`config.mk`:
```
export PLATFORM = ihp-sg13g2
export DESIGN_NAME = muldiv_unit
export DESIGN_NICKNAME = d
export VERILOG_FILES = /design/src/rtl/cpu_pkg.sv /design/src/rtl/muldiv_step.sv /design/src/rtl/muldiv_unit.sv
export SDC_FILE = /design/constraint.sdc
export NUM_CORES = 1
export LEC_CHECK = 0
export ABC_AREA = 0
export BUFFER_PORTS_ARGS = -buffer_cell sg13g2_buf_2
export CAP_MARGIN = 30
export CORE_UTILIZATION = 36
export CTS_BUF_LIST = sg13g2_buf_16
export CTS_CLUSTER_DIAMETER = 60
export DETAILED_ROUTE_END_ITERATION = 8
export PLACE_DENSITY = 0.51
export SLEW_MARGIN = 40
export SYNTH_ARGS = -nofsm -noshare
export SYNTH_HDL_FRONTEND = slang
export SYNTH_SLANG_ARGS = --single-unit
```
`constraint.sdc`:
```
create_clock -name clock -period 3.3 [get_ports clock]
set_input_delay 0.165 -clock clock [delete_from_list [all_inputs] [get_ports clock]]
set_output_delay 0.165 -clock clock [all_outputs]
set_load 0.1 [all_outputs]
```
`src/rtl/cpu_pkg.sv`:
```
// Shared CPU definitions used by the EX-stage multiply/divide unit.
// Op and FSM state encodings plus the default datapath width.
package cpu_pkg;

    localparam int MD_DATA_W = 16;

    typedef enum logic [1:0] {
        MD_SMUL = 2'b00,
        MD_UMUL = 2'b01,
        MD_SDIV = 2'b10,
        MD_UDIV = 2'b11
    } md_op_e;

    typedef enum logic [1:0] {
        MD_IDLE = 2'b00,
        MD_CALC = 2'b01,
        MD_FIX  = 2'b10,
        MD_DONE = 2'b11
    } md_state_e;

endpackage

```
`src/rtl/muldiv_step.sv`:
```
// One radix-2 iteration: shift-add for multiply, restoring
// shift-subtract for divide, over a {hi, lo} register pair.
module muldiv_step #(
    parameter int DATA_W = 16
) (
    input  logic              is_div,
    input  logic [DATA_W-1:0] hi_i,
    input  logic [DATA_W-1:0] lo_i,
    input  logic [DATA_W-1:0] b_i,
    output logic [DATA_W-1:0] hi_o,
    output logic [DATA_W-1:0] lo_o
);

    logic [DATA_W:0] sum;
    logic [DATA_W:0] shl;
    logic [DATA_W:0] diff;

    always_comb begin
        sum  = {1'b0, hi_i} + (lo_i[0] ? {1'b0, b_i} : '0);
        shl  = {hi_i, lo_i[DATA_W-1]};
        diff = shl - {1'b0, b_i};
        if (is_div) begin
            // diff MSB set means the trial subtraction borrowed
            hi_o = diff[DATA_W] ? shl[DATA_W-1:0] : diff[DATA_W-1:0];
            lo_o = {lo_i[DATA_W-2:0], ~diff[DATA_W]};
        end else begin
            hi_o = sum[DATA_W:1];
            lo_o = {sum[0], lo_i[DATA_W-1:1]};
        end
    end

endmodule

```
`src/rtl/muldiv_unit.sv`:
```
// Iterative signed/unsigned multiply-divide unit beside the EX ALU.
// Runs magnitudes through muldiv_step, then fixes signs in one cycle.
module muldiv_unit
    import cpu_pkg::*;
#(
    parameter int DATA_W    = MD_DATA_W,
    parameter bit SIGNED_EN = 1'b1,
    parameter int CNT_W     = $clog2(DATA_W) + 1
) (
    input  logic              clock,
    input  logic              reset,
    input  logic              start,
    input  logic [1:0]        op,
    input  logic              flush,
    input  logic [DATA_W-1:0] in1,
    input  logic [DATA_W-1:0] in2,
    output logic              busy,
    output logic              stall_req,
    output logic              done,
    output logic [DATA_W-1:0] result_lo,
    output logic [DATA_W-1:0] result_r0,
    output logic              div_by_zero,
    output logic              overflow
);

    localparam logic [DATA_W-1:0] MIN_V = {1'b1, {(DATA_W-1){1'b0}}};

    md_state_e state_q, state_d;

    logic [DATA_W-1:0] hi_q, hi_d, lo_q, lo_d, b_q, b_d;
    logic [DATA_W-1:0] res_lo_q, res_lo_d, res_r0_q, res_r0_d;
    logic [CNT_W-1:0]  cnt_q, cnt_d;
    logic is_div_q, is_div_d, neg_q_q, neg_q_d, neg_r_q, neg_r_d;
    logic ovf_pend_q, ovf_pend_d, dbz_q, dbz_d, ovf_q, ovf_d;

    logic is_div_in, signed_in, sa, sb;
    logic launch, dbz_in, ovf_in, accept;
    logic [DATA_W-1:0]   abs_a, abs_b, step_hi, step_lo;
    logic [DATA_W-1:0]   quo_fix, rem_fix;
    logic [2*DATA_W-1:0] prod, prod_fix;

    muldiv_step #(.DATA_W(DATA_W)) u_step (
        .is_div (is_div_q),
        .hi_i   (hi_q),
        .lo_i   (lo_q),
        .b_i    (b_q),
        .hi_o   (step_hi),
        .lo_o   (step_lo)
    );

    always_comb begin
        accept    = (state_q == MD_IDLE) || (state_q == MD_DONE);
        is_div_in = op[1];
        signed_in = SIGNED_EN && !op[0];
        sa        = signed_in && in1[DATA_W-1];
        sb        = signed_in && in2[DATA_W-1];
        abs_a     = sa ? -in1 : in1;
        abs_b     = sb ? -in2 : in2;
        launch    = start && !flush && accept;
        dbz_in    = is_div_in && (in2 == '0);
        ovf_in    = is_div_in && signed_in && (in1 == MIN_V) && (in2 == '1);
        prod      = {hi_q, lo_q};
        prod_fix  = neg_q_q ? -prod : prod;
        quo_fix   = neg_q_q ? -lo_q : lo_q;
        rem_fix   = neg_r_q ? -hi_q : hi_q;
    end

    always_ff @(posedge clock) begin
        if (reset) begin
            state_q <= MD_IDLE;
        end else begin
            state_q <= state_d;
        end
    end

    always_comb begin
        state_d = state_q;
        unique case (state_q)
            MD_IDLE, MD_DONE: begin
                if (launch) state_d = dbz_in ? MD_DONE : MD_CALC;
                else        state_d = MD_IDLE;
            end
            MD_CALC: begin
                if (flush)                     state_d = MD_IDLE;
                else if (cnt_q == CNT_W'(1))   state_d = MD_FIX;
            end
            MD_FIX: state_d = flush ? MD_IDLE : MD_DONE;
        endcase
    end

    always_comb begin
        hi_d       = hi_q;
        lo_d       = lo_q;
        b_d        = b_q;
        cnt_d      = cnt_q;
        is_div_d   = is_div_q;
        neg_q_d    = neg_q_q;
        neg_r_d    = neg_r_q;
        ovf_pend_d = ovf_pend_q;
        res_lo_d   = res_lo_q;
        res_r0_d   = res_r0_q;
        dbz_d      = dbz_q;
        ovf_d      = ovf_q;
        if (launch) begin
            hi_d       = '0;
            lo_d       = abs_a;
            b_d        = abs_b;
            cnt_d      = CNT_W'(DATA_W);
            is_div_d   = is_div_in;
            neg_q_d    = sa ^ sb;
            neg_r_d    = sa;
            ovf_pend_d = ovf_in;
            dbz_d      = dbz_in;
            ovf_d      = 1'b0;
            if (dbz_in) begin
                res_lo_d = '1;
                res_r0_d = in1;
            end
        end else if (state_q == MD_CALC) begin
            hi_d  = step_hi;
            lo_d  = step_lo;
            cnt_d = cnt_q - CNT_W'(1);
        end else if (state_q == MD_FIX && !flush) begin
            ovf_d = ovf_pend_q;
            if (is_div_q) begin
                res_lo_d = quo_fix;
                res_r0_d = rem_fix;
            end else begin
                {res_r0_d, res_lo_d} = prod_fix;
            end
        end
    end

    always_ff @(posedge clock) begin
        if (reset) begin
            hi_q       <= '0;
            lo_q       <= '0;
            b_q        <= '0;
            cnt_q      <= '0;
            is_div_q   <= 1'b0;
            neg_q_q    <= 1'b0;
            neg_r_q    <= 1'b0;
            ovf_pend_q <= 1'b0;
            res_lo_q   <= '0;
            res_r0_q   <= '0;
            dbz_q      <= 1'b0;
            ovf_q      <= 1'b0;
        end else begin
            hi_q       <= hi_d;
            lo_q       <= lo_d;
            b_q        <= b_d;
            cnt_q      <= cnt_d;
            is_div_q   <= is_div_d;
            neg_q_q    <= neg_q_d;
            neg_r_q    <= neg_r_d;
            ovf_pend_q <= ovf_pend_d;
            res_lo_q   <= res_lo_d;
            res_r0_q   <= res_r0_d;
            dbz_q      <= dbz_d;
            ovf_q      <= ovf_d;
        end
    end

    always_comb begin
        busy        = (state_q == MD_CALC) || (state_q == MD_FIX);
        done        = (state_q == MD_DONE);
        stall_req   = (start && accept) || busy;
        result_lo   = res_lo_q;
        result_r0   = res_r0_q;
        div_by_zero = dbz_q;
        overflow    = ovf_q;
    end

endmodule

```
Word level (Yosys, flattened, before mapping) --
Cells that the tools add are included.
Storage, ports and cells: register bits 93, bits in latches 0, RAM bits 0, memory bits (read-only) 0, logic and storage cells 86, memories 0
Operators by class: add/subtract/negate cells 8, $mul 0, div/mod/pow operators 0, magnitude comparators 0, equal/unequal tests 9, shift-type cells 0, multiplexer cells 29, bitwise gates (word level) 3, reduce and logical (&&, ||, !) cells 23
Operators by type and width (count):
- two-way mux 16 bit | 20
- negation 16 bit | 4
- == test 16 bit, second input constant | 2
- two-way mux 32 bit | 1
- negation 32 bit | 1
- adder 16 x 17 -> 17 bit | 1
- subtractor 17 x 16 -> 17 bit | 1
- zero test 16 bit | 1
- logical AND 1 bit | 10
- two-way mux 2 bit | 5
- two-way mux 5 bit | 2
- case mux 2 bit (3 select lines) | 1
- == test 5 x 1 -> 1 bit, second input constant | 1
- subtractor 5 x 1 -> 5 bit, second input constant | 1
- == test 2 bit, second input constant | 2
- nonzero test 2 bit | 2
- OR reduction 2 bit | 2
- logical OR 1 bit | 3
- != test 3 bit, second input constant | 1
- AND reduction 3 bit | 1
- == test 2 x 1 -> 1 bit, second input constant | 1
- zero test 1 bit | 2
- zero test 2 bit | 1
- != test 2 x 1 -> 1 bit, second input constant | 1
- 4 further kinds | 5

Logic depth before layout (Yosys ltp) --
Gate-level depths: netlist of run 1.
depth after elaboration 6, gate-level depth with buffers 15

Hierarchy --
Synthesis of run 1 repeated with hierarchy kept, for this count alone.
Unflattened totals: cells, all modules 1179, area, all modules 15399.9 um2
By module, submodules not included:
- muldiv_unit | instances 1, cells an instance 677, area each 10147.6 um2
- muldiv_step | instances 1, cells an instance 502, area each 5252.3 um2

Worst setup path before layout of run 1 --
No wires, ideal clock.
kind register -> register, start register b_q[0], end register hi_q[9], data arrival time 2.017 ns, required time 3.166 ns, setup slack 1.149 ns, stages on the path, launching flop included 15, buffers on the path 3, clock period less this slack 2.151 ns, path through dfrbpq_1 -> nor2b_2 -> a221oi_1 -> a21o_2 -> a221oi_1 -> o21ai_1 -> buf_4 -> a21o_2 -> a221oi_1 -> buf_2 -> o21ai_1 -> xnor2_1 -> buf_4 -> mux2_1 -> nor4_2
Between the ends: longest elaborated chain between the ends 3, elaborated cells on any way between the ends 5, classes of those cells add/sub: 2; mux: 3
Ends and longest elaborated chain:
- start, declared | line muldiv_unit.sv:30 | logic [DATA_W-1:0] hi_q, hi_d, lo_q, lo_d, b_q, b_d;
- start signal, assigned | line muldiv_unit.sv:138 | b_q <= '0;
- start signal, assigned | line muldiv_unit.sv:151 | b_q <= b_d;
- two-way mux 16 bit / subtractor 17 x 16 -> 17 bit (equally long branches) | line muldiv_step.sv:19, muldiv_step.sv:21
- adder 16 x 17 -> 17 bit / two-way mux 16 bit (equally long branches) | line muldiv_step.sv:19, muldiv_step.sv:24
- two-way mux 16 bit (*) | line muldiv_step.sv:22 | if (is_div) begin
- end signal, assigned | line muldiv_unit.sv:149 | hi_q <= hi_d;
- end, declared | line muldiv_unit.sv:30
Every way passes the cells marked *; elsewhere a longest branch is shown, timed or not. A chain may end at the register's enable or synchronous reset.

Worst setup path after layout of run 1 --
start register b_q[0], end register hi_q[2]
Same word-level chain as after synthesis.

==> flow_metrics.env, run 1 <==
export IMPL_dp_cells=1350
export IMPL_n_tap_cell=0
export IMPL_drv_fanout=1
export IMPL_outcome="complete, but fails checks"
export IMPL_die_w_microns=239
export IMPL_reg2reg_slack_ns=0.46
export IMPL_critPathLaunch="b_q[0]"
export IMPL_maxSlewHeadroom_pct=79.3
export IMPL_cp_endpoint="hi_q[2]"
export IMPL_clk_latency_ns=0.22
export IMPL_cap_violations=0
export IMPL_clockBufferDepth=2
export IMPL_yosys_register_bits=93
export IMPL_drc=0
export IMPL_n_fill_cell=2716
export IMPL_port_buffers=74
export IMPL_num_io_pins=75
export IMPL_first_pass_iters=4
export IMPL_crit_family="compound AO/OA/AOI/OAI gates"
export IMPL_path_class="reg2reg"
export IMPL_power_leakage_nw=1530
export IMPL_grt_max_degree=17
export IMPL_worstHoldPathType="in2reg"
export IMPL_rows=53
export IMPL_critPathLaunchType="register"
export IMPL_ys_seq_area_share_pct=30.5
export IMPL_nNetsFinal=1407
export IMPL_drv_slew=0
export IMPL_fin_crit_ns=2.84
export IMPL_violations="max-fanout violations"
export IMPL_seqCellArea_sq_um=4560
export IMPL_routed_via_density=6.19
export IMPL_multi_input_area_sq_um=9210
export IMPL_wl_metal3_microns=18300
export IMPL_grt_pass1_vias=8601
export IMPL_r2r_end="hi_q[2]"
export IMPL_track_usage_pct=8.86
export IMPL_ctsResizeCount=0
export IMPL_ys_warnings_count=1
export IMPL_max_freq_ghz=0.352
export IMPL_core_sq_um=40700
export IMPL_worstMarginPinSlew_ns=0.518
export IMPL_area_growth_syn_to_layout_pct=13.4
export IMPL_min_path_cells=3
export IMPL_gr_total_overflow=0
export IMPL_clkTransAtPathRegs_ns=0.03
export IMPL_drt_iter0_markers=407
export IMPL_wl_per_cell_microns=27.7
export IMPL_rr_startpoint="b_q[0]"
export IMPL_critical_path_cell_count=13
export IMPL_layout_cells_non_filler=1370
export IMPL_antenna_cells=0
export IMPL_worst_path_most_repeated_cell="a221oi_1"
export IMPL_tns_ns=0
export IMPL_drtAntennaViolNets=0
export IMPL_cts_setup_buffers=0
export IMPL_cp_buffers_inverters=2
export IMPL_antenna_found_initial=0
export IMPL_drive_above_1_share_pct=7.45
export IMPL_htree_levels=4
export IMPL_critPathMaxFanout=8
export IMPL_place_gp_congestion=0.515
export IMPL_grt_setup_unrepaired="no"
export IMPL_slowest_delay_ns=0.37
export IMPL_finalSetupViolCount=0
export IMPL_wirelength_metal2_microns=18700
export IMPL_initial_utilization_pct=36.7
export IMPL_clkSinkCount=93
export IMPL_cts_tree="built"
export IMPL_synth_cell_types=35
export IMPL_cts_root_buf="buf_16"
export IMPL_irDropWorstVdd_mv=6.35
export IMPL_fp_dieH_microns=239
export IMPL_post_synth_instance_area_sq_um=14900
export IMPL_cp_end_kind="register"
export IMPL_dp_final_hpwl_microns=30800
export IMPL_syn_area_per_cell_sq_um=12.5
export IMPL_wl_metal4_microns=948
export IMPL_vias=8487
export IMPL_power_density_nw_per_um2=195
export IMPL_rr_worst_depth=13
export IMPL_postCtsHoldBufs=0
export IMPL_hp_start="op[1]"
export IMPL_cp_arrival_ns=2.93
export IMPL_cp_data_required_time_ns=3.39
export IMPL_slowest_stage="a221oi_1"
export IMPL_die_area_sq_um=56900
export IMPL_drt_wl_total_microns=37900
export IMPL_worstPathCellList="nor2b_2 > a221oi_1 > a21o_2 > a221oi_1 > o21ai_1 > a21o_2 > a221oi_1 > o21ai_1 > xnor2_1 > buf_2 > buf_1 > nand3b_1 > nand4_1"
export IMPL_numCtsBuffers=17
export IMPL_synth_cells=1191
export IMPL_top_layer="Metal4"
export IMPL_post_route_period_util_pct=86.1
export IMPL_hold_viol_final=0
export IMPL_grt_pass1_wl_microns=58700
export IMPL_fin_skew_ns=0.00946
-- power breakdown --
group	switching, mW	internal [mW]
Combinational	0.345	0.195
Clock	0.393	0.746
Sequential	0.0394	1.59
Total	0.777	2.53
-- layout make-up --
| cell class | count | share of cell area, % |
|---|---|---|
| clock buffers | 17 | 4.56 |
| clock inverters | 3 | 0.0965 |
| inverters | 41 | 1.33 |
| multi-input cells | 939 | 54.4 |
| flip-flops and latches | 93 | 26.9 |
| tie cells | 93 | 3.99 |
| repair buffers | 184 | 8.70 |
-- layer usage --
layer | vias to the layer above | global-route usage (%)
Metal2 | 3947 | 20.7
Metal3 | 144 | 15.2
Metal4 | 0 | 0.0842
Metal5 | - | 0
Metal1 | 4396 | -
-- tightest hold or removal path, delay by kind of cell --
| family | cells | cell delay (ns) |
|---|---|---|
| AOI/OAI and AO/OA | 1 | 0.05 |
| buffers and inverters | 1 | 0.07 |
| and+or+nand+nor | 1 | 0.04 |
-- cells by family after synthesis --
logic type	Yosys count	synth area share, %
simple gates	553	32.4
mux	14	1.70
buf+inv	158	7.75
compound gates	277	18.3
xor+xnor	95	9.24
other cells	1	0.0486
flops	93	30.5
-- sequential cells by signal, summed over array words and instances (netlist names) --
register	cells
is_div_q	1
hi_q	16
div_by_zero	1
cnt_q	5
neg_q_q	1
result_lo	16
neg_r_q	1
lo_q	16
ovf_pend_q	1
state_q	2
overflow	1
result_r0	16
b_q	16
-- cells in the final DEF (no fill, tap or decap), drive strengths merged --
cell	n
and4	6
or4	8
nand4	17
inv	44
or2	10
or3	9
o21ai	136
a221oi	26
a22oi	11
nor4	30
nand3b	13
buf	201
tiehi	93
nor2	158
dfrbpq	93
nor3	72
and3	8
a21o	15
nand3	26
nand2	115
xnor2	74
a21oi	89
nor2b	22
nand2b	40
mux2	14
xor2	21
and2	19
-- per-stage QoR --
stage / utilization, % / power [mW] / setup WS [ns] / cell area [sq um] / hold slack (ns)
global route: 41.6 / 3.43 / 0.216 / 16900 / 0.138
CTS: 41.6 / 3.32 / 0.475 / 16900 / 0.112
global placement: 39.7 / 2.17 / 0.607 / 16100 / 0.290
detailed placement: 39.7 / 2.17 / 0.513 / 16100 / 0.288
finish: 41.6 / 3.31 / 0.458 / 16900 / 0.151
floorplan: - / 2.03 / 1.15 / 15600 / 0.271
-- worst min-delay path by stage --
stage / slack (ns) / to
floorplan: 0.27 / is_div_q
global placement: 0.29 / result_r0[0]
detailed placement: 0.29 / result_r0[1]
CTS: 0.11 / is_div_q
global route: 0.14 / is_div_q
finish: 0.15 / is_div_q
-- synth_stat cells --
library cell  number  area share, %
nand3b_1          13            1.1
a21oi_1           89            5.4
nand2b_1          40            2.4
nor4_1            27            2.0
and3_1             8           0.68
and2_1            19            1.2
xnor2_1           74            7.2
buf_2             16           0.97
mux2_1            14            1.7
dfrbpq_1          93             31
nor3_2             2           0.22
nor2b_2            1          0.085
o21ai_1          136            8.3
buf_4              3           0.29
nor2_1           158            7.7
tiehi              1          0.049
nor4_2             3           0.44
nand3_1           26            1.6
a21o_2             2           0.19
or2_1             10           0.61
buf_1             96            4.7
nand2_1          115            5.6
or4_1              8           0.78
a21o_1            13            1.1
and4_1             6           0.58
xor2_1            21            2.0
inv_1             40            1.5
nor3_1            70            4.3
buf_8              2           0.32
or3_1              9           0.77
nor2b_1           21            1.3
nand4_1           17            1.2
a22oi_1           11           0.80
inv_2              1          0.049
a221oi_1          26            2.5
(Power assumes the default switching activity.)
==> run 2: changes to the inputs <==
CTS_BUF_LIST = sg13g2_buf_8   (was sg13g2_buf_16)
==> run 2 against run 1 <==
  * The flow still finishes with violations (max-fanout violations)
  * Sequential share of layout area rose by 0.60 points
  * Combinational power about the same
  * Clock-buffer cell count did not move
  * Die area stayed put
  * Setup slack lost 0.028 ns
  * Total power down 13%
  * Maximum frequency decreased by 0.99%
  * Critical path depth did not move
  * Core utilization fell by 0.91 points
  * Non-clock buffer count is the same
  * Sequential power is essentially flat
  * Critical endpoint unchanged
  * Cell area is 2.2% lower
==> flow_metrics.env, run 2 (synthesized netlist as in run 1, its figures left out) <==
export IMPL_outcome="complete, but fails checks"
export IMPL_violations="max-fanout violations"
export IMPL_grt_pass1_vias=8598
export IMPL_r2r_end="hi_q[2]"
export IMPL_min_path_cells=3
export IMPL_n_tap_cell=0
export IMPL_rows=53
export IMPL_clockBufferDepth=2
export IMPL_drive_above_1_share_pct=7.45
export IMPL_worstHoldPathType="in2reg"
export IMPL_wl_per_cell_microns=27.7
export IMPL_cp_arrival_ns=2.98
export IMPL_reg2reg_slack_ns=0.43
export IMPL_post_route_period_util_pct=87.0
export IMPL_placed_area_sq_um=16100
export IMPL_cts_root_buf="buf_8"
export IMPL_numCtsBuffers=17
export IMPL_tns_ns=0
export IMPL_clkTransAtPathRegs_ns=0.03
export IMPL_antenna_found_initial=0
export IMPL_ctsResizeCount=0
export IMPL_fin_skew_ns=0.0140
export IMPL_htree_levels=4
export IMPL_vias=8505
export IMPL_critPathLaunchType="register"
export IMPL_fin_crit_ns=2.87
export IMPL_path_class="reg2reg"
export IMPL_routed_via_density=6.21
export IMPL_power_density_nw_per_um2=174
export IMPL_antenna_cells=0
export IMPL_power_leakage_nw=1540
export IMPL_port_buffers=74
export IMPL_postLayoutCellArea_sq_um=16600
export IMPL_worstMarginPinSlew_ns=0.504
export IMPL_layout_common_cells="nor2_1 (158), o21ai_1 (136), nand2_1 (115), buf_1 (108)"
export IMPL_hp_start="op[1]"
export IMPL_track_usage_pct=8.88
export IMPL_max_freq_ghz=0.348
export IMPL_critPathMaxFanout=8
export IMPL_cts_tree="built"
export IMPL_fp_dieH_microns=239
export IMPL_final_common_cell="nor2_1"
export IMPL_area_growth_syn_to_layout_pct=10.9
export IMPL_grt_setup_unrepaired="no"
export IMPL_die_area_sq_um=56900
export IMPL_rr_startpoint="b_q[0]"
export IMPL_drv_slew=0
export IMPL_drc=0
export IMPL_core_sq_um=40700
export IMPL_hold_viol_final=0
export IMPL_postCtsHoldBufs=0
export IMPL_cp_data_required_time_ns=3.41
export IMPL_gr_total_overflow=0
export IMPL_clkSinkCount=93
export IMPL_cap_violations=0
export IMPL_grt_pass1_wl_microns=58700
export IMPL_dp_final_hpwl_microns=30800
export IMPL_clk_latency_ns=0.25
export IMPL_min_to="is_div_q"
export IMPL_drt_iter0_markers=471
export IMPL_drt_wl_total_microns=37900
export IMPL_first_pass_iters=5
export IMPL_drv_fanout=1
export IMPL_die_w_microns=239
export IMPL_drtAntennaViolNets=0
export IMPL_irDropWorstVdd_mv=3.14
export IMPL_grt_max_degree=17
export IMPL_place_gp_congestion=0.515
export IMPL_finalSetupViolCount=0
export IMPL_nNetsFinal=1407
export IMPL_rr_worst_depth=13
export IMPL_initial_utilization_pct=36.7
export IMPL_cp_end_kind="register"
export IMPL_cts_setup_buffers=0
export IMPL_maxSlewHeadroom_pct=79.9
export IMPL_num_io_pins=75
[run 2: cell count changes in the layout (fill, tap and decap cells not counted)]
cell    change
buf_8      +17
buf_16     -17
[run 2: critical path, cell delays in order, from the launching register on]
cell and delay, ns:
dfrbpq_1 0.22, nor2b_2 0.16, a221oi_1 0.11, a21o_2 0.19, a221oi_1 0.26, o21ai_1 0.19
a21o_2 0.20, a221oi_1 0.39, o21ai_1 0.16, xnor2_1 0.27, buf_2 0.21, buf_1 0.18
nand3b_1 0.11, nand4_1 0.10
[run 2: layer usage]
metal	track usage, %	wire [microns]
Metal3	15.3	18400
Metal4	0.0842	1050
Metal5	0	1
Metal2	20.7	18400
[run 2: worst max path at each step]
stage	cells past startpoint	end	start	slack, ns
6_report	13	hi_q[2]	b_q[0]	0.43
5_1_grt	13	hi_q[2]	b_q[0]	0.21
4_1_cts	13	hi_q[2]	b_q[0]	0.49
3_5_place_dp	13	hi_q[2]	b_q[0]	0.51
3_3_place_gp	13	hi_q[2]	b_q[0]	0.61
2_1_floorplan	14	hi_q[9]	b_q[0]	1.15
[run 2: layout make-up]
cell class              count  area [sq um]
clock inverters             3          16.3
flip-flops and latches     93          4560
repair buffers            184          1470
fillers                  2742         24100
tie cells                  93           675
clock buffers              17           401
multi-input cells         939          9210
inverters                  41           225
[run 2: report_power, final]
group / internal (mW) / total (mW) / switching (mW)
logic: 0.195 / 0.540 / 0.345
clock network: 0.379 / 0.714 / 0.333
registers: 1.58 / 1.62 / 0.0394
[run 2: metrics by stage]
stage | instances | hold slack [ns] | setup WS, ns | util, % | power [mW]
finish | 1370 | 0.128 | 0.430 | 40.7 | 2.88
global route | 1370 | 0.107 | 0.210 | 40.7 | 3.00
floorplan | 1283 | 0.271 | 1.15 | - | 2.03
detailed placement | 1350 | 0.288 | 0.513 | 39.7 | 2.17
CTS | 1370 | 0.104 | 0.488 | 40.7 | 2.89
global placement | 1350 | 0.290 | 0.607 | 39.7 | 2.17
==> run 3: changes to the inputs <==
MAX_ROUTING_LAYER = Metal4   (was unset)
SKIP_LAST_GASP = 1   (was unset)
==> run 3 against run 2 <==
  * The flow still finishes with violations (max-fanout violations)
  * Setup slack improved by 0.060 ns
  * Clock skew fell by 0.0042 ns
  * Non-clock buffer count did not move
  * Via count fell by 0.45%
  * Critical path type unchanged
==> flow_metrics.env, run 3 (synthesized netlist as in run 1, its figures left out) <==
export IMPL_outcome="complete, but fails checks"
export IMPL_violations="max-fanout violations"
export IMPL_drc=0
export IMPL_drive_above_1_share_pct=7.45
export IMPL_nNetsFinal=1407
export IMPL_core_sq_um=40700
export IMPL_gr_total_overflow=0
export IMPL_cts_setup_buffers=0
export IMPL_port_buffers=74
export IMPL_ctsResizeCount=0
export IMPL_rows=53
export IMPL_min_path_cells=3
export IMPL_worstMarginPinSlew_ns=0.501
export IMPL_first_pass_iters=4
export IMPL_wirelength_metal2_microns=18500
export IMPL_n_fill_cell=2742
export IMPL_drv_fanout=1
export IMPL_num_io_pins=75
export IMPL_drv_slew=0
export IMPL_grt_setup_unrepaired="no"
export IMPL_dp_final_hpwl_microns=30800
export IMPL_wl_metal4_microns=1030
export IMPL_irDropWorstVdd_mv=3.14
export IMPL_grt_pass1_wl_microns=58800
export IMPL_drt_wl_total_microns=38000
export IMPL_rr_worst_depth=13
export IMPL_htree_levels=4
export IMPL_cp_end_kind="register"
export IMPL_grt_pass1_vias=8662
export IMPL_track_usage_pct=12.3
export IMPL_intPower_mw=2.16
export IMPL_numCtsBuffers=17
export IMPL_grt_max_degree=17
export IMPL_tns_ns=0
export IMPL_critical_path_cell_count=13
export IMPL_initial_utilization_pct=36.7
export IMPL_place_gp_congestion=0.639
export IMPL_wl_metal3_microns=18400
export IMPL_antenna_cells=0
export IMPL_slowest_stage="a221oi_1"
export IMPL_wl_per_cell_microns=27.7
export IMPL_cp_arrival_ns=2.92
export IMPL_clkPwrFrac_pct=24.9
export IMPL_worstPathCellList="nor2b_2 > a221oi_1 > a21o_2 > a221oi_1 > o21ai_1 > a21o_2 > a221oi_1 > o21ai_1 > xnor2_1 > buf_2 > buf_1 > nand3b_1 > nand4_1"
export IMPL_crit_family="compound AO/OA/AOI/OAI gates"
export IMPL_clkTransAtPathRegs_ns=0.04
export IMPL_die_area_sq_um=56900
export IMPL_die_w_microns=239
export IMPL_power_leakage_nw=1540
export IMPL_drt_iter0_markers=437
export IMPL_fin_crit_ns=2.81
export IMPL_fin_util_pct=40.7
export IMPL_hold_viol_final=0
export IMPL_fin_skew_ns=0.00982
export IMPL_cp_buffers_inverters=2
export IMPL_critPathLaunchType="register"
export IMPL_worst_path_most_repeated_cell="a221oi_1"
export IMPL_power_density_nw_per_um2=174
export IMPL_cp_data_required_time_ns=3.41
export IMPL_clkSinkCount=93
export IMPL_post_route_period_util_pct=85.2
export IMPL_top_layer="Metal4"
export IMPL_worstHoldPathType="in2reg"
export IMPL_clockBufferDepth=2
export IMPL_vias=8467
export IMPL_area_growth_syn_to_layout_pct=10.9
export IMPL_layout_common_cells="nor2_1 (158), o21ai_1 (136), nand2_1 (115), buf_1 (108)"
export IMPL_finalSetupViolCount=0
export IMPL_cts_tree="built"
export IMPL_maxSlewHeadroom_pct=80.0
export IMPL_comb_power_share_pct=18.8
export IMPL_power_frac_seq_pct=56.4
export IMPL_clk_latency_ns=0.24
export IMPL_p_total_mw=2.88
export IMPL_postCtsHoldBufs=0
export IMPL_swShare_pct=25.0
export IMPL_fp_dieH_microns=239
export IMPL_max_freq_ghz=0.356
export IMPL_path_class="reg2reg"
export IMPL_drtAntennaViolNets=0
export IMPL_cts_root_buf="buf_8"
export IMPL_n_tap_cell=0
export IMPL_final_common_cell="nor2_1"
export IMPL_critPathMaxFanout=8
export IMPL_switchingPower_uw=720
export IMPL_slowest_delay_ns=0.35
export IMPL_antenna_found_initial=0
export IMPL_routed_via_density=6.18
export IMPL_cap_violations=0
## run 3: layout make-up
type	count	area (sq um)	area share [%]
Timing Repair Buffer	184	1470	8.90
Clock buffer	17	401	2.42
Tie cell	93	675	4.08
Inverter	41	225	1.36
Sequential cell	93	4560	27.5
Clock inverter	3	16.3	0.0986
Multi-Input combinational cell	939	9210	55.6
## run 3: routing by layer
metal | track usage (%) | up-vias
Metal1 | - | 4396
Metal2 | 20.9 | 3924
Metal3 | 15.2 | 147
Metal4 | 0 | 0
Metal5 | - | -
## run 3: stage by stage
step                      hold WS [ns]  worst slack, ns  instance area (sq um)  cells
after floorplan                  0.271             1.15                  15600   1283
after global placement           0.290            0.607                  16100   1350
after detailed placement         0.288            0.513                  16100   1350
after CTS                        0.104            0.488                  16600   1370
after global routing             0.101            0.215                  16600   1370
final                            0.123            0.490                  16600   1370
## run 3: worst paths after layout
path	start	end	slack, ns
min	op[1]	is_div_q	0.12
max reg2reg	b_q[0]	hi_q[2]	0.49
min reg2reg	result_r0[1]	result_r0[1]	0.31
max	b_q[0]	hi_q[2]	0.49
## run 3: worst min-delay path: stages
cell	delay (ns)
buf_2	0.07
nand2_1	0.04
a21oi_1	0.05
## run 3: power groups by stage
stage | sequential, mW | clock (mW) | combinational, mW
after detailed placement | 1.64 | 0 | 0.534
after global placement | 1.64 | 0 | 0.536
final | 1.62 | 0.716 | 0.541
after CTS | 1.62 | 0.735 | 0.537
after global routing | 1.63 | 0.772 | 0.602
after floorplan | 1.63 | 0 | 0.401
